## src/rtl/json_obj_stringify_if.sv

```systemverilog
// Field-in / byte-out handshake bundle for the JSON object encoder.
// The master side is the field source and byte sink; the slave side is the encoder.
interface json_obj_stringify_if #(
   parameter int KEY_BYTES = 8,
   parameter int VAL_W     = 32
);
   localparam int LW = $clog2(KEY_BYTES + 1);

   logic                   fld_valid;
   logic                   fld_ready;
   logic [KEY_BYTES*8-1:0] fld_key;
   logic [LW-1:0]          fld_key_len;
   logic [VAL_W-1:0]       fld_val;
   logic                   fld_last;
   logic                   out_valid;
   logic                   out_ready;
   logic [7:0]             out_data;
   logic                   out_last;
   logic                   busy;
   logic                   key_trunc;

   modport master (
      output fld_valid, fld_key, fld_key_len, fld_val, fld_last, out_ready,
      input  fld_ready, out_valid, out_data, out_last, busy, key_trunc
   );

   modport slave (
      input  fld_valid, fld_key, fld_key_len, fld_val, fld_last, out_ready,
      output fld_ready, out_valid, out_data, out_last, busy, key_trunc
   );
endinterface

```

## src/rtl/json_obj_stringify.sv

```systemverilog
// JSON object encoder: turns (key, signed value) fields into {"k":v,...} text,
// one ASCII byte per beat; decimal conversion runs while the key is being sent.
module json_obj_stringify #(
   parameter int KEY_BYTES = 8,
   parameter int VAL_W     = 32
) (
   input logic               clk,
   input logic               rst,
   json_obj_stringify_if.slave bus
);
   localparam int unsigned NDIG  = (VAL_W * 301) / 1000 + 1;
   localparam int unsigned BCD_W = NDIG * 4;
   localparam int LW = $clog2(KEY_BYTES + 1);
   localparam int DW = (NDIG > 1) ? $clog2(NDIG) : 1;
   localparam int CW = $clog2(VAL_W + 1);

   localparam logic [LW-1:0]    LEN_MAX = LW'(KEY_BYTES);
   localparam logic [LW-1:0]    IDX_ONE = LW'(1);
   localparam logic [CW-1:0]    CNT_ONE = CW'(1);
   localparam logic [CW-1:0]    CNT_ALL = CW'(VAL_W);
   localparam logic [DW-1:0]    DIG_ONE = DW'(1);
   localparam logic [VAL_W-1:0] VAL_ONE = VAL_W'(1);

   typedef enum logic [3:0] {
      S_IDLE, S_OPEN, S_Q1, S_KEY, S_Q2, S_COLON, S_SIGN, S_DIGITS, S_SEP
   } state_t;

   state_t                 state_q, state_d;
   logic [KEY_BYTES*8-1:0] key_q, key_d;
   logic [LW-1:0]          len_q, len_d;
   logic [LW-1:0]          idx_q, idx_d;
   logic                   esc_q, esc_d;
   logic                   neg_q, neg_d;
   logic                   last_q, last_d;
   logic                   busy_q, busy_d;
   logic [VAL_W-1:0]       bin_q, bin_d;
   logic [BCD_W-1:0]       bcd_q, bcd_d;
   logic [CW-1:0]          cnt_q, cnt_d;
   logic [DW-1:0]          dig_q, dig_d;
   logic                   fld_ready_q, fld_ready_d;
   logic                   out_valid_q, out_valid_d;
   logic [7:0]             out_data_q, out_data_d;
   logic                   out_last_q, out_last_d;
   logic                   key_trunc_q, key_trunc_d;

   logic                   accept, fire;
   logic [BCD_W-1:0]       adj;
   logic [7:0]             cur_q_byte, cur_d_byte;

   function automatic logic [7:0] key_byte(input logic [KEY_BYTES*8-1:0] k,
                                           input logic [LW-1:0] i);
      logic [7:0] b;
      b = '0;
      for (int unsigned n = 0; n < KEY_BYTES; n++)
         if (i == LW'(n)) b = k[n*8 +: 8];
      return b;
   endfunction

   function automatic logic needs_esc(input logic [7:0] c);
      return (c == 8'h22) || (c == 8'h5C);
   endfunction

   function automatic logic [DW-1:0] top_digit(input logic [BCD_W-1:0] b);
      logic [DW-1:0] r;
      r = '0;
      for (int unsigned n = 0; n < NDIG; n++)
         if (b[n*4 +: 4] != 4'd0) r = DW'(n);
      return r;
   endfunction

   assign bus.fld_ready = fld_ready_q;
   assign bus.out_valid = out_valid_q;
   assign bus.out_data  = out_data_q;
   assign bus.out_last  = out_last_q;
   assign bus.busy      = busy_q;
   assign bus.key_trunc = key_trunc_q;

   always_comb begin
      state_d     = state_q;
      key_d       = key_q;
      len_d       = len_q;
      idx_d       = idx_q;
      esc_d       = esc_q;
      neg_d       = neg_q;
      last_d      = last_q;
      busy_d      = busy_q;
      bin_d       = bin_q;
      bcd_d       = bcd_q;
      cnt_d       = cnt_q;
      dig_d       = dig_q;
      key_trunc_d = 1'b0;
      adj         = bcd_q;
      accept      = (state_q == S_IDLE) && bus.fld_valid && fld_ready_q;
      fire        = out_valid_q && bus.out_ready;
      cur_q_byte  = key_byte(key_q, idx_q);

      // Double-dabble, one bit per clock; the leading-digit index is latched
      // on the final step so DIGITS can start emitting without a search delay.
      if (cnt_q != '0) begin
         for (int unsigned n = 0; n < NDIG; n++)
            if (adj[n*4 +: 4] >= 4'd5) adj[n*4 +: 4] = adj[n*4 +: 4] + 4'd3;
         bcd_d = {adj[BCD_W-2:0], bin_q[VAL_W-1]};
         bin_d = {bin_q[VAL_W-2:0], 1'b0};
         cnt_d = cnt_q - CNT_ONE;
         if (cnt_q == CNT_ONE) dig_d = top_digit(bcd_d);
      end

      case (state_q)
         S_IDLE: if (accept) begin
            key_d       = bus.fld_key;
            len_d       = (bus.fld_key_len > LEN_MAX) ? LEN_MAX : bus.fld_key_len;
            key_trunc_d = bus.fld_key_len > LEN_MAX;
            neg_d       = bus.fld_val[VAL_W-1];
            last_d      = bus.fld_last;
            bin_d       = bus.fld_val[VAL_W-1] ? (~bus.fld_val + VAL_ONE) : bus.fld_val;
            bcd_d       = '0;
            cnt_d       = CNT_ALL;
            dig_d       = '0;
            idx_d       = '0;
            esc_d       = 1'b0;
            busy_d      = 1'b1;
            state_d     = busy_q ? S_Q1 : S_OPEN;
         end
         S_OPEN:  if (fire) state_d = S_Q1;
         S_Q1:    if (fire) state_d = (len_q == '0) ? S_Q2 : S_KEY;
         S_KEY: if (fire) begin
            if (needs_esc(cur_q_byte) && !esc_q) begin
               esc_d = 1'b1;
            end else begin
               esc_d = 1'b0;
               idx_d = idx_q + IDX_ONE;
               if (idx_q + IDX_ONE == len_q) state_d = S_Q2;
            end
         end
         S_Q2:    if (fire) state_d = S_COLON;
         S_COLON: if (fire) state_d = neg_q ? S_SIGN : S_DIGITS;
         S_SIGN:  if (fire) state_d = S_DIGITS;
         S_DIGITS: if (fire) begin
            if (dig_q == '0) state_d = S_SEP;
            else             dig_d   = dig_q - DIG_ONE;
         end
         S_SEP: if (fire) begin
            state_d = S_IDLE;
            if (last_q) busy_d = 1'b0;
         end
         default: state_d = S_IDLE;
      endcase

      // Outputs are registered: derive the byte for the state being entered.
      cur_d_byte  = key_byte(key_d, idx_d);
      fld_ready_d = (state_d == S_IDLE);
      out_valid_d = (state_d != S_IDLE) && !((state_d == S_DIGITS) && (cnt_d != '0));
      out_last_d  = (state_d == S_SEP) && last_d;
      case (state_d)
         S_OPEN:       out_data_d = 8'h7B;
         S_Q1, S_Q2:   out_data_d = 8'h22;
         S_KEY:        out_data_d = (!esc_d && needs_esc(cur_d_byte)) ? 8'h5C : cur_d_byte;
         S_COLON:      out_data_d = 8'h3A;
         S_SIGN:       out_data_d = 8'h2D;
         S_DIGITS:     out_data_d = 8'h30 + {4'd0, bcd_d[int'(dig_d)*4 +: 4]};
         S_SEP:        out_data_d = last_d ? 8'h7D : 8'h2C;
         default:      out_data_d = '0;
      endcase
   end

   always_ff @(posedge clk) begin
      if (rst) begin
         state_q     <= S_IDLE;
         key_q       <= '0;
         len_q       <= '0;
         idx_q       <= '0;
         esc_q       <= 1'b0;
         neg_q       <= 1'b0;
         last_q      <= 1'b0;
         busy_q      <= 1'b0;
         bin_q       <= '0;
         bcd_q       <= '0;
         cnt_q       <= '0;
         dig_q       <= '0;
         fld_ready_q <= 1'b1;
         out_valid_q <= 1'b0;
         out_data_q  <= '0;
         out_last_q  <= 1'b0;
         key_trunc_q <= 1'b0;
      end else begin
         state_q     <= state_d;
         key_q       <= key_d;
         len_q       <= len_d;
         idx_q       <= idx_d;
         esc_q       <= esc_d;
         neg_q       <= neg_d;
         last_q      <= last_d;
         busy_q      <= busy_d;
         bin_q       <= bin_d;
         bcd_q       <= bcd_d;
         cnt_q       <= cnt_d;
         dig_q       <= dig_d;
         fld_ready_q <= fld_ready_d;
         out_valid_q <= out_valid_d;
         out_data_q  <= out_data_d;
         out_last_q  <= out_last_d;
         key_trunc_q <= key_trunc_d;
      end
   end
endmodule

```

## src/flat_wrapper.sv

```systemverilog
// flat-port wrapper written by rule: the top's interface ports become plain ports
module json_obj_stringify_flat 
#(
   parameter int KEY_BYTES = 8,
   parameter int VAL_W     = 32
)
  (clk, rst, bus_fld_valid, bus_fld_key, bus_fld_key_len, bus_fld_val, bus_fld_last, bus_out_ready, bus_fld_ready, bus_out_valid, bus_out_data, bus_out_last, bus_busy, bus_key_trunc);
  json_obj_stringify_if #(.KEY_BYTES(KEY_BYTES), .VAL_W(VAL_W)) bus_i ();
  input logic clk;
  input logic rst;
  input wire logic [$bits(bus_i.fld_valid)-1:0] bus_fld_valid;
  input wire logic [$bits(bus_i.fld_key)-1:0] bus_fld_key;
  input wire logic [$bits(bus_i.fld_key_len)-1:0] bus_fld_key_len;
  input wire logic [$bits(bus_i.fld_val)-1:0] bus_fld_val;
  input wire logic [$bits(bus_i.fld_last)-1:0] bus_fld_last;
  input wire logic [$bits(bus_i.out_ready)-1:0] bus_out_ready;
  output wire logic [$bits(bus_i.fld_ready)-1:0] bus_fld_ready;
  output wire logic [$bits(bus_i.out_valid)-1:0] bus_out_valid;
  output wire logic [$bits(bus_i.out_data)-1:0] bus_out_data;
  output wire logic [$bits(bus_i.out_last)-1:0] bus_out_last;
  output wire logic [$bits(bus_i.busy)-1:0] bus_busy;
  output wire logic [$bits(bus_i.key_trunc)-1:0] bus_key_trunc;
  assign bus_i.fld_valid = bus_fld_valid;
  assign bus_i.fld_key = bus_fld_key;
  assign bus_i.fld_key_len = bus_fld_key_len;
  assign bus_i.fld_val = bus_fld_val;
  assign bus_i.fld_last = bus_fld_last;
  assign bus_i.out_ready = bus_out_ready;
  assign bus_fld_ready = bus_i.fld_ready;
  assign bus_out_valid = bus_i.out_valid;
  assign bus_out_data = bus_i.out_data;
  assign bus_out_last = bus_i.out_last;
  assign bus_busy = bus_i.busy;
  assign bus_key_trunc = bus_i.key_trunc;
  json_obj_stringify #(.KEY_BYTES(KEY_BYTES), .VAL_W(VAL_W)) u_core (.clk(clk), .rst(rst), .bus(bus_i));
endmodule
```

## config.mk

```make
export PLATFORM = ihp-sg13g2
export DESIGN_NAME = json_obj_stringify_flat
export DESIGN_NICKNAME = d
export VERILOG_FILES = /design/src/rtl/json_obj_stringify_if.sv /design/src/rtl/json_obj_stringify.sv /design/src/flat_wrapper.sv
export SDC_FILE = /design/constraint.sdc
export NUM_CORES = 1
export LEC_CHECK = 0
export CAP_MARGIN = 5
export CELL_PAD_IN_SITES_DETAIL_PLACEMENT = 2
export CELL_PAD_IN_SITES_GLOBAL_PLACEMENT = 2
export CORE_MARGIN = 24
export CORE_UTILIZATION = 45
export DETAILED_ROUTE_END_ITERATION = 10
export DONT_BUFFER_PORTS = 1
export GPL_TIMING_DRIVEN = 0
export PLACE_DENSITY = 0.84
export SKIP_LAST_GASP = 1
export SYNTH_ARGS = -nofsm -noshare
export SYNTH_HDL_FRONTEND = slang
export SYNTH_SLANG_ARGS = --single-unit
```

## constraint.sdc

```tcl
create_clock -name clk -period 7.2 [get_ports clk]
set_input_delay 0.72 -clock clk [delete_from_list [all_inputs] [get_ports clk]]
set_output_delay 0.72 -clock clk [all_outputs]
set_load 0.02 [all_outputs]
```

* Word-level counts from Yosys, hierarchy flattened
Cells that the tools add are included.
W data, S select, Z words.
** Word-level totals
- Memory bits (writable) :: 0
- Bits in read-only memories :: 0
- Latch bits :: 0
- Bits of input ports :: 105
- Register bits :: 174
- Word-level logic and storage cells :: 219
- Memories :: 0
** Cells by class
- $lt $le $gt $ge :: 11
- Equality and inequality tests :: 39
- Bitwise gates (word level) :: 3
- Shifts and indexed selects :: 1
- Multiplexer cells :: 97
- Divide/modulo/power cells :: 0
- Multipliers :: 0
- Reduce and logical (&&, ||, !) cells :: 36
- Add/subtract/negate cells :: 15
** Operators by type and width (number)
- $mux W4 :: 41
- $mux W8 :: 17
- $mux W32 :: 4
- $mux W64 :: 2
- $mux W40 :: 3
- $eq A4 B3 Y1 const B :: 16
- $pmux W8 S7 :: 1
- $ge A4 B3 Y1 const B :: 10
- $reduce_bool A4 Y1 :: 10
- $shiftx A40 B7 Y4 :: 1
- $add A4 B2 Y4 const B :: 9
- $pmux W4 S9 :: 1
- $add A32 B1 Y32 const B :: 1
- $eq A4 B2 Y1 const B :: 8
- $not A32 Y32 :: 1
- $logic_not A4 Y1 :: 6
- $mux W3 :: 7
- $mux W6 :: 3
- $eq A4 B1 Y1 const B :: 4
- $eq A8 B6 Y1 const B :: 2
- $eq A8 B7 Y1 const B :: 2
- $pmux W4 S2 :: 2
- $reduce_bool A6 Y1 :: 2
- $mux W1 :: 10
- other kinds (22) :: 39

* Logic depth before layout (Yosys ltp)
Gate-level depths: netlist (run 1).
- Depth after elaboration :: 29
- Gate-level depth with buffers :: 19
- Depth with buffers taken out :: 13

* Worst setup path before layout (run 1)
OpenSTA, ideal clock, no wires.
- Kind :: input -> register
- Start point :: input bus_fld_val[1]
- End point :: register u_core.bin_q[27]
- Path slack :: 4650 ps
- Setup time :: 128 ps
- Stages :: 13
- Path buffers :: 1
- Arrival time :: 2422 ps
- Required time :: 7072 ps
- Cell sequence :: nor4_1 nand3_1 or3_1 or3_1 or3_1 or4_1 nor2_1 nand2_1 or3_1 buf_1 o21ai_1 xor2_1 a21oi_1
** On the way
- Word-level cells in the longest chain between the ends :: 5
** RTL lines
- start, declared :: RTL line flat_wrapper.sv:14 : input wire logic [$bits(bus_i.fld_val)-1:0] bus_fld_val;
- $not A32 Y32 :: RTL line json_obj_stringify.sv:115 : bin_d = bus.fld_val[VAL_W-1] ? (~bus.fld_val + VAL_ONE) : bus.fld_val;
- $add A32 B1 Y32 :: RTL line json_obj_stringify.sv:115
- $mux W32 :: RTL line json_obj_stringify.sv:115
- $mux W32 :: RTL line json_obj_stringify.sv:109 : S_IDLE: if (accept) begin
- $mux W32 :: RTL line json_obj_stringify.sv:108 : case (state_q)
- end signal, assigned :: RTL line json_obj_stringify.sv:194 : bin_q <= bin_d;
- end, declared :: RTL line json_obj_stringify.sv:36 : logic [VAL_W-1:0] bin_q, bin_d;
No other way between the ends.
A chain may end at the register's enable or synchronous reset.

* Worst setup path in the final report (run 1)
- Start point :: register u_core.idx_q[1]
- End point :: register u_core.out_data_q[4] (netlist: u_core.bus.out_data[4])
** On the way
- Word-level cells in the longest chain between the ends :: 29
** RTL lines
- start, declared :: RTL line json_obj_stringify.sv:31 : logic [LW-1:0] idx_q, idx_d;
- start signal, assigned :: RTL line json_obj_stringify.sv:189 : idx_q <= idx_d;
- $logic_not A4 Y1 :: RTL line json_obj_stringify.sv:55 : if (i == LW'(n)) b = k[n*8 +: 8];
- $mux W8 (8 in series) :: RTL line json_obj_stringify.sv:55
- $eq A8 B6 Y1 or $eq A8 B7 Y1 (tied branches) :: RTL line json_obj_stringify.sv:60 : return (c == 8'h22) || (c == 8'h5C);
- $logic_or A1 B1 Y1 :: RTL line json_obj_stringify.sv:60
- $logic_and A1 B1 Y1 :: RTL line json_obj_stringify.sv:127 : if (needs_esc(cur_q_byte) && !esc_q) begin
- $mux W4 :: RTL line json_obj_stringify.sv:127
- $mux W4 :: RTL line json_obj_stringify.sv:126 : S_KEY: if (fire) begin
- $pmux W4 S2 :: RTL line json_obj_stringify.sv:108
- $logic_not A4 Y1 :: RTL line json_obj_stringify.sv:55
- $mux W8 (8 in series) :: RTL line json_obj_stringify.sv:55
- $eq A8 B6 Y1 or $eq A8 B7 Y1 (tied branches) :: RTL line json_obj_stringify.sv:60
- $logic_or A1 B1 Y1 :: RTL line json_obj_stringify.sv:60
- $logic_and A1 B1 Y1 :: RTL line json_obj_stringify.sv:157 : S_KEY: out_data_d = (!esc_d && needs_esc(cur_d_byte)) ? 8'h5C : cur_d_byte;
- $mux W8 :: RTL line json_obj_stringify.sv:157
- $pmux W8 S7 * :: RTL line json_obj_stringify.sv:154 : case (state_d)
- end signal, assigned :: RTL line json_obj_stringify.sv:200 : out_data_q <= out_data_d;
- end, declared :: RTL line json_obj_stringify.sv:42 : logic [7:0] out_data_q, out_data_d;
Every way passes the cells marked *; elsewhere a longest branch is shown, timed or not.

==> flow_metrics.env, run 1 <==
export IMPL_status="finished, violations left"
export IMPL_failed_checks="fanout limit"
export IMPL_fmax_mhz=221
export IMPL_grtUsageTotal_pct=13.0
export IMPL_seq_area_um2=8520
export IMPL_path_class="flip-flop to flip-flop"
export IMPL_routedWlPerCell_um=38.7
export IMPL_nFillCells=3124
export IMPL_clock_sinks=174
export IMPL_ys_top_cells_by_count="nand2_1, dfrbpq_1, nor2_1"
export IMPL_rows=57
export IMPL_synth_top_cells_by_area="dfrbpq_1, mux2_1, a21oi_1"
export IMPL_antenna_left=0
export IMPL_drt_initial_drc_count=762
export IMPL_core_um2=47600
export IMPL_grt_pass1_wl_um=105000
export IMPL_n_antenna_cell=0
export IMPL_finalSetupTns_ps=0
export IMPL_leakage_uw=1.45
export IMPL_fin_area_um2=25500
export IMPL_insertion_delay_ps=380
export IMPL_drcViolationCount=0
export IMPL_cts_tree="done"
export IMPL_numPlacedInstances=1799
export IMPL_multi_input_comb_area_um2=11900
export IMPL_end_kind="flip-flop"
export IMPL_synth_seq_cells=174
export IMPL_utilization_pct=53.7
export IMPL_placedInstanceArea_um2=24000
export IMPL_yosysTopAreaCell="dfrbpq_1"
export IMPL_io_buffers=0
export IMPL_pin_count=118
export IMPL_h_tree_depth=5
export IMPL_cts_resized=0
export IMPL_initial_core_util_pct=46.3
export IMPL_worstPathRequired_ps=7410
export IMPL_synthFlopType="dfrbpq_1"
export IMPL_die_h_um=269
export IMPL_synth_seq_area_share_pct=38.7
export IMPL_globalRoute_totalOverflow=0
export IMPL_final_max_slew_viol_count=0
export IMPL_drive_gt1_share_pct=5.42
export IMPL_place_congestion=0.545
export IMPL_cts_buffers=49
export IMPL_maxSlewHeadroom_pct=76.3
export IMPL_tap_cells=0
export IMPL_clockBufferDepth=3
export IMPL_dieArea_um2=72400
export IMPL_yosys_area_top_type_share_pct=38.7
export IMPL_setup_viol_count_final=0
export IMPL_fin_cells=1862
export IMPL_max_vdd_ir_drop_v=0.00395
export IMPL_vias_per_cell=6.69
export IMPL_syn_inst=1531
export IMPL_wl_um=72000
export IMPL_yosys_cell_types_count=41
export IMPL_drv_cap=0
export IMPL_firstDrtPassIters=5
export IMPL_powerDensity_nw_per_um2=169
export IMPL_die_w_um=269
export IMPL_synth_most_common_cell="nand2_1"
export IMPL_root_buffer="buf_8"
export IMPL_max_slew_worst_pin_slew_ps=595
export IMPL_fin_crit_sh_pct=62.9
export IMPL_dp_hpwl_um=56400
export IMPL_cts_clk_slew_worst_paths_ps=30
export IMPL_grt_max_degree=17
export IMPL_avgSynthCellArea_um2=14.4
export IMPL_finalHoldViolCount=0
export IMPL_cp_max_fo=8
export IMPL_grt_pass1_vias=12900
export IMPL_vias=12500
export IMPL_period_minus_slack_ps=4530
export IMPL_cts_setup_buffers=0
export IMPL_cp_arrival_ps=4740
export IMPL_finClkSkew_ps=7.33
export IMPL_ys_warn_count=1
export IMPL_hp_class="flip-flop to flip-flop"
export IMPL_finalNetCount=1955
export IMPL_start_kind="flip-flop"
export IMPL_rsz0062_at_grt="no"
export IMPL_fanout_violations=1
export IMPL_antenna_found_initial=0
export IMPL_ctsHoldBuffers=0
export IMPL_synth_area_um2=22000
export IMPL_area_delta_synth_final_pct=16.0
==> cell type report <==
type / instances / area share [%]
inverters: 32 / 0.696
plain buffers: 146 / 5.29
repair buffers: 95 / 2.70
multi-input cells: 1178 / 46.8
clock inverters: 14 / 0.298
tie cells: 174 / 4.95
clock buffers: 49 / 5.89
flip-flops and latches: 174 / 33.4
==> sequential cells by signal, indices dropped and copies added, names as in the netlist, 4 cells and up <==
signal               cells
u_core.cnt_q             6
u_core.dig_q             4
u_core.len_q             4
u_core.bus.out_data      8
u_core.bcd_q            40
u_core.bin_q            32
u_core.key_q            64
u_core.state_q           4
u_core.idx_q             4
==> power by group <==
group | total (uW) | switching, uW | internal [uW]
logic | 1600 | 1030 | 572
registers | 1700 | 99.1 | 1600
clock network | 1020 | 355 | 666
==> placed cells by master, fill, tap and decap left out, drive strengths merged <==
cell type  Yosys  routed
or4            2       2
nor3          38      38
nor2         172     172
or2           28      28
and4           6       6
mux2          84      84
tiehi          1     174
nor4          17      17
and2          84      84
a21o          13      13
o21ai        105     105
nand2        196     196
a221oi        24      24
dfrbpq       174     174
inv           32      46
nand3b         8       8
nand3         45      45
a22oi         53      53
a21oi        165     165
and3          20      20
mux4          11      11
xor2          11      11
nor2b         19      19
nand2b        16      16
nand4         12      12
xnor2         37      37
or3           12      12
buf          146     290
==> worst max-delay path, stage by stage, from the launching register on <==
cell and delay, ps:
dfrbpq_1 220, buf_16 100, buf_16 70, buf_1 280
buf_8 170, buf_1 250, mux4_1 210, mux2_1 170
and4_1 130, a221oi_1 180, buf_4 180, buf_8 90
buf_1 240, buf_8 150, buf_1 240, buf_4 180
buf_1 270, a21o_1 190, nand3_1 100, a221oi_1 420
nand4_1 190, buf_4 130, a221oi_1 180
==> final timing paths <==
path	from	endpoint	slack (ps)	cells past startpoint
min	u_core.bin_q[0]	u_core.bin_q[0]	320	2
max	u_core.idx_q[1]	u_core.bus.out_data[4]	2670	22
max reg2reg	u_core.idx_q[1]	u_core.bus.out_data[4]	2670	22
min reg2reg	u_core.bin_q[0]	u_core.bin_q[0]	320	2
==> kinds of logic (layout without fill, tap and decap cells) <==
logic type / Yosys count / in the layout / share of synthesized area [%]
AO/OA/AOI/OAI: 360 / 360 / 16.1
XOR/XNOR: 48 / 48 / 3.17
buffers and inverters: 178 / 336 / 6.95
flip-flops: 174 / 174 / 38.7
multiplexers: 95 / 95 / 8.84
other: 1 / 174 / 0.0330
AND/OR/NAND/NOR: 675 / 675 / 26.1
==> per-stage QoR <==
step                hold slack (ps)  worst slack, ps  power, uW
global route                    340             2420       4530
detailed placement              301             2770       3260
floorplan                       279             4650       2680
global placement                292             3710       3110
finish                          315             2670       4320
CTS                             313             2700       4300
==> per-layer routing <==
metal	track usage (%)	vias to the layer above	wire length, um
Metal4	1.36	8	4590
Metal1	-	5918	-
Metal5	0	-	63
Metal2	33.0	6077	37800
Metal3	19.1	450	29500
Power figures use the tool's default switching activity.
==> run 2, diff against run 1 <==
--- a/config.mk
+++ b/config.mk
@@ -9,11 +9,11 @@
 export CELL_PAD_IN_SITES_DETAIL_PLACEMENT = 2
 export CELL_PAD_IN_SITES_GLOBAL_PLACEMENT = 2
 export CORE_MARGIN = 24
-export CORE_UTILIZATION = 45
+export CORE_UTILIZATION = 42
 export DETAILED_ROUTE_END_ITERATION = 10
 export DONT_BUFFER_PORTS = 1
 export GPL_TIMING_DRIVEN = 0
-export PLACE_DENSITY = 0.84
+export PLACE_DENSITY = 0.79
 export SKIP_LAST_GASP = 1
 export SYNTH_ARGS = -nofsm -noshare
 export SYNTH_HDL_FRONTEND = slang
==> constraint.sdc (replaced) <==
create_clock -name clk -period 4.53 [get_ports clk]
set_input_delay 0.453 -clock clk [delete_from_list [all_inputs] [get_ports clk]]
set_output_delay 0.453 -clock clk [all_outputs]
set_load 0.02 [all_outputs]
==> flow_metrics.env, run 2 (synthesis results as in run 1) <==
export IMPL_fmax_mhz=232
export IMPL_powerDensity_nw_per_um2=268
export IMPL_vias_per_cell=6.50
export IMPL_grtUsageTotal_pct=12.1
export IMPL_cts_buffers=49
export IMPL_layout_common_cells="buf_1, nand2_1, dfrbpq_1, tiehi, nor2_1"
export IMPL_area_delta_synth_final_pct=16.1
export IMPL_antenna_found_initial=0
export IMPL_grt_pass1_vias=12800
export IMPL_hp_class="primary input to flip-flop"
export IMPL_wl_metal4_um=3020
export IMPL_grt_max_degree=17
export IMPL_wl_um=70700
export IMPL_fin_area_um2=25600
export IMPL_routedWlPerCell_um=37.9
export IMPL_drt_metal2_wl_um=37900
export IMPL_rows=59
export IMPL_finClkSkew_ps=7.93
export IMPL_fin_cells=1864
export IMPL_start_kind="flip-flop"
export IMPL_fin_crit_sh_pct=95.2
export IMPL_numPlacedInstances=1799
export IMPL_n_antenna_cell=0
export IMPL_path_class="flip-flop to flip-flop"
export IMPL_tap_cells=0
export IMPL_cts_clk_slew_worst_paths_ps=30
export IMPL_clockBufferDepth=3
export IMPL_max_slew_worst_pin_slew_ps=562
export IMPL_finalNetCount=1957
export IMPL_drt_initial_drc_count=592
export IMPL_place_congestion=0.520
export IMPL_vias=12100
export IMPL_fanout_violations=1
export IMPL_initial_core_util_pct=43.2
export IMPL_clock_sinks=174
export IMPL_ctsHoldBuffers=0
export IMPL_pwr_share_seq_pct=39.4
export IMPL_root_buffer="buf_8"
export IMPL_power_switching_uw=2330
export IMPL_cts_tree="done"
export IMPL_rsz0062_at_grt="no"
export IMPL_h_tree_depth=5
export IMPL_max_vdd_ir_drop_v=0.00472
export IMPL_placedInstanceArea_um2=24000
export IMPL_cp_arrival_ps=4520
export IMPL_failed_checks="fanout limit"
export IMPL_swShare_pct=34.1
export IMPL_dr_wl_metal3_um=29700
export IMPL_dp_hpwl_um=56400
export IMPL_drv_cap=0
export IMPL_final_max_slew_viol_count=0
export IMPL_io_buffers=0
export IMPL_status="finished, violations left"
export IMPL_cp_max_fo=8
export IMPL_reg_top3="u_core.key_q (64), u_core.bcd_q (40), u_core.bin_q (32)"
export IMPL_setup_viol_count_final=0
export IMPL_finalSetupTns_ps=0
export IMPL_largest_reg_flops=64
export IMPL_end_kind="flip-flop"
export IMPL_final_common_cell="buf_1"
export IMPL_core_um2=51000
export IMPL_utilization_pct=50.1
export IMPL_die_w_um=277
export IMPL_leakage_uw=1.65
export IMPL_finalHoldViolCount=0
export IMPL_worstPathRequired_ps=4740
export IMPL_die_h_um=277
export IMPL_largest_register="u_core.key_q"
export IMPL_period_minus_slack_ps=4310
export IMPL_drive_gt1_share_pct=5.53
export IMPL_dieArea_um2=76700
export IMPL_maxSlewHeadroom_pct=77.6
export IMPL_globalRoute_totalOverflow=0
export IMPL_drcViolationCount=0
export IMPL_internal_power_uw=4510
export IMPL_clock_power_share_pct=23.8
export IMPL_firstDrtPassIters=5
export IMPL_pin_count=118
export IMPL_combinationalPowerShare_pct=36.8
export IMPL_antenna_left=0
export IMPL_insertion_delay_ps=380
export IMPL_grt_pass1_wl_um=104000
run 2: cell types whose count changed in the layout (fill, tap and decap cells not counted), sizes merged:
| cell | change |
|---|---|
| buf | +2 |
run 2: cell type report:
| cell class | instances | area, um2 |
|---|---|---|
| clock buffer | 49 | 1500 |
| inverter | 32 | 178 |
| fill | 3419 | 25400 |
| tie | 174 | 1260 |
| multi-input combinational | 1178 | 11900 |
| clock inverter | 14 | 76.2 |
| timing repair buffer | 97 | 708 |
| sequential | 174 | 8520 |
| buffer | 146 | 1350 |
run 2: power by group through the flow:
| stage | clock (uW) | combinational [uW] | sequential, uW |
|---|---|---|---|
| floorplan | 0 | 1610 | 2650 |
| global placement | 0 | 2270 | 2700 |
| detailed placement | 0 | 2480 | 2720 |
| CTS | 1650 | 2510 | 2700 |
| global route | 1720 | 2780 | 2720 |
| finish | 1630 | 2520 | 2700 |
run 2: final timing paths:
check                                startpoint                endpoint  slack (ps)  cells after the start
worst max-delay path            u_core.idx_q[2]  u_core.bus.out_data[2]         220                     22
worst min register to register  u_core.cnt_q[3]         u_core.cnt_q[3]         310                      2
worst min-delay path             bus_fld_key[3]         u_core.key_q[3]         180                      2
worst max register to register  u_core.idx_q[2]  u_core.bus.out_data[2]         220                     22
run 2: layer usage:
layer,part of all wire (%),vias up,track usage (%)
Metal5,0.033,-,0
Metal4,4.3,7,0.743
Metal3,42,278,18.1
Metal2,54,5932,30.9
Metal1,-,5899,-
run 2: worst max-delay path: stages (launching register included):
cell and delay [ps]:
dfrbpq_1 200, buf_4 100, buf_1 210, buf_4 180, buf_1 230, mux2_1 220, a221oi_1 200, nor4_1 120
a221oi_1 170, buf_4 170, buf_8 90, buf_1 260, buf_8 150, buf_1 230, buf_4 180, buf_1 280
a21oi_1 140, a221oi_1 130, a22oi_1 200, nor4_1 210, nand4_1 150, buf_4 120, a221oi_1 200
run 2: through the flow:
step	hold WS [ps]	total power, uW	setup WS (ps)
floorplan	279	4260	2170
detailed placement	305	5200	57.0
CTS	147	6850	12.0
global route	146	7220	70.8
global placement	295	4970	1250
finish	183	6840	216
run 2: timing repair:
| item | 4_1_cts | 5_1_grt |
|---|---|---|
| resized for setup | 0 | 1 |
| endpoints found under the setup margin | 0 | 6 |
| setup buffers | 0 | 2 |
==> run 3, diff against run 2 <==
--- a/config.mk
+++ b/config.mk
@@ -9,11 +9,11 @@
 export CELL_PAD_IN_SITES_DETAIL_PLACEMENT = 2
 export CELL_PAD_IN_SITES_GLOBAL_PLACEMENT = 2
 export CORE_MARGIN = 24
-export CORE_UTILIZATION = 42
+export CORE_UTILIZATION = 40
 export DETAILED_ROUTE_END_ITERATION = 10
 export DONT_BUFFER_PORTS = 1
 export GPL_TIMING_DRIVEN = 0
-export PLACE_DENSITY = 0.79
+export PLACE_DENSITY = 0.76
 export SKIP_LAST_GASP = 1
 export SYNTH_ARGS = -nofsm -noshare
 export SYNTH_HDL_FRONTEND = slang
==> constraint.sdc (replaced) <==
create_clock -name clk -period 4.53 [get_ports clk]
set_input_delay 0.453 -clock clk [delete_from_list [all_inputs] [get_ports clk]]
set_output_delay 0.453 -clock clk [all_outputs]
set_load 0.01 [all_outputs]
==> flow_metrics.env, run 3 (synthesis results as in run 1) <==
export IMPL_status="finished, violations left"
export IMPL_failed_checks="fanout limit"
export IMPL_drive_gt1_share_pct=5.58
export IMPL_antenna_left=0
export IMPL_seq_area_um2=8520
export IMPL_rows=61
export IMPL_drcViolationCount=0
export IMPL_n_antenna_cell=0
export IMPL_fanout_violations=1
export IMPL_period_minus_slack_ps=4320
export IMPL_firstDrtPassIters=5
export IMPL_die_w_um=283
export IMPL_power_uw=6830
export IMPL_drv_cap=0
export IMPL_core_um2=54000
export IMPL_grt_pass1_vias=12500
export IMPL_finClkSkew_ps=10.7
export IMPL_routedWlPerCell_um=38.2
export IMPL_placedInstanceArea_um2=24000
export IMPL_layout_common_cells="buf_1, nand2_1, dfrbpq_1, tiehi, nor2_1"
export IMPL_dieArea_um2=79800
export IMPL_largest_reg_flops=64
export IMPL_cts_tree="done"
export IMPL_crit_slowest_cell="buf_1"
export IMPL_grt_pass1_wl_um=103000
export IMPL_globalRoute_totalOverflow=0
export IMPL_rsz0062_at_grt="no"
export IMPL_clock_sinks=174
export IMPL_insertion_delay_ps=380
export IMPL_initial_core_util_pct=40.7
export IMPL_worstPathRequired_ps=4750
export IMPL_cp_arrival_ps=4540
export IMPL_drt_metal2_wl_um=38600
export IMPL_path_cells="buf_4 > buf_1 > buf_4 > buf_1 > mux2_1 > a221oi_1 > nor4_1 > a221oi_1 > buf_4 > buf_8 > buf_1 > buf_8 > buf_1 > buf_4 > buf_2 > a21oi_1 > a221oi_1 > a22oi_1 > nor4_1 > nand4_1 > buf_4 > a221oi_1"
export IMPL_ctsHoldBuffers=0
export IMPL_numPlacedInstances=1799
export IMPL_finalNetCount=1957
export IMPL_start_kind="flip-flop"
export IMPL_h_tree_depth=5
export IMPL_setup_viol_count_final=0
export IMPL_wl_um=71200
export IMPL_cts_clk_slew_worst_paths_ps=30
export IMPL_maxSlewHeadroom_pct=70.9
export IMPL_cp_common_cell="buf_4"
export IMPL_pin_count=118
export IMPL_wl_metal4_um=2730
export IMPL_nFillCells=3642
export IMPL_fin_cells=1864
export IMPL_max_slew_worst_pin_slew_ps=731
export IMPL_dp_hpwl_um=57300
export IMPL_cp_max_fo=8
export IMPL_grtUsageTotal_pct=11.5
export IMPL_tap_cells=0
export IMPL_cpPeakStageDelay_ps=260
export IMPL_end_kind="flip-flop"
export IMPL_max_vdd_ir_drop_v=0.00502
export IMPL_fin_area_um2=25600
export IMPL_path_class="flip-flop to flip-flop"
export IMPL_drt_initial_drc_count=784
export IMPL_vias_per_cell=6.43
export IMPL_cts_buffers=49
export IMPL_fmax_mhz=232
export IMPL_leakage_uw=1.85
export IMPL_finalHoldViolCount=0
export IMPL_clockBufferDepth=3
export IMPL_final_max_slew_viol_count=0
export IMPL_largest_register="u_core.key_q"
export IMPL_antenna_found_initial=0
export IMPL_root_buffer="buf_8"
export IMPL_top_layer="Metal4"
export IMPL_die_h_um=283
export IMPL_hp_class="primary input to flip-flop"
export IMPL_multi_input_comb_area_um2=11900
export IMPL_area_delta_synth_final_pct=16.1
export IMPL_final_common_cell="buf_1"
export IMPL_dr_wl_metal3_um=29800
export IMPL_reg_top3="u_core.key_q (64), u_core.bcd_q (40), u_core.bin_q (32)"
export IMPL_io_buffers=0
export IMPL_powerDensity_nw_per_um2=267
export IMPL_place_congestion=0.516
export IMPL_grt_max_degree=17
export IMPL_fin_crit_sh_pct=95.3
export IMPL_vias=12000
export IMPL_finalSetupTns_ps=0
-- run 3: cell types whose count changed in the layout (fill, tap and decap cells not counted) --
cell / before / now
buf_1: 205 / 204
buf_2: 16 / 17
-- run 3: worst paths after layout --
kind,start,endpoint,slack (ps),depth (start not counted)
min reg2reg,u_core.cnt_q[3],u_core.cnt_q[3],310,2
min,bus_fld_key[35],u_core.key_q[35],180,2
max reg2reg,u_core.idx_q[2],u_core.bus.out_data[2],210,22
max,u_core.idx_q[2],u_core.bus.out_data[2],210,22
-- run 3: per-stage QoR --
step	util, %	setup WS, ps	hold WS [ps]
6_report	47.3	214	181
5_1_grt	47.3	79.5	144
4_1_cts	47.3	118	148
3_5_place_dp	44.3	36.4	305
2_1_floorplan	-	2170	279
3_3_place_gp	43.1	1280	295
-- run 3: area by class of cell --
type / count / area share [%]
clock buffers: 49 / 5.89
tie cells: 174 / 4.94
clock inverters: 14 / 0.298
plain buffers: 146 / 5.29
flip-flops and latches: 174 / 33.4
inverters: 32 / 0.696
multi-input cells: 1178 / 46.8
repair buffers: 97 / 2.78
-- run 3: layer usage --
layer | track usage [%] | vias up
Metal5 | 0 | -
Metal4 | 0.277 | 0
Metal3 | 17.2 | 296
Metal2 | 30.0 | 5799
Metal1 | - | 5899
-- run 3: critical path, delay by kind of cell (launching register included) --
| kind | cells | cell delay, ps |
|---|---|---|
| compound gates | 6 | 950 |
| mux | 1 | 220 |
| simple gates | 3 | 550 |
| buf+inv | 12 | 2200 |
| flops | 1 | 210 |
-- run 3: repair_timing --
action / CTS / global route
setup endpoints to repair: 2 / 2
resized for setup: 0 / 2
pin swaps: 1 / 0
setup buffers: 2 / 0
-- run 3: power breakdown --
part	internal (uW)	switching (uW)
Combinational	912	1610
Clock	1060	561
Sequential	2540	143
Total	4510	2320
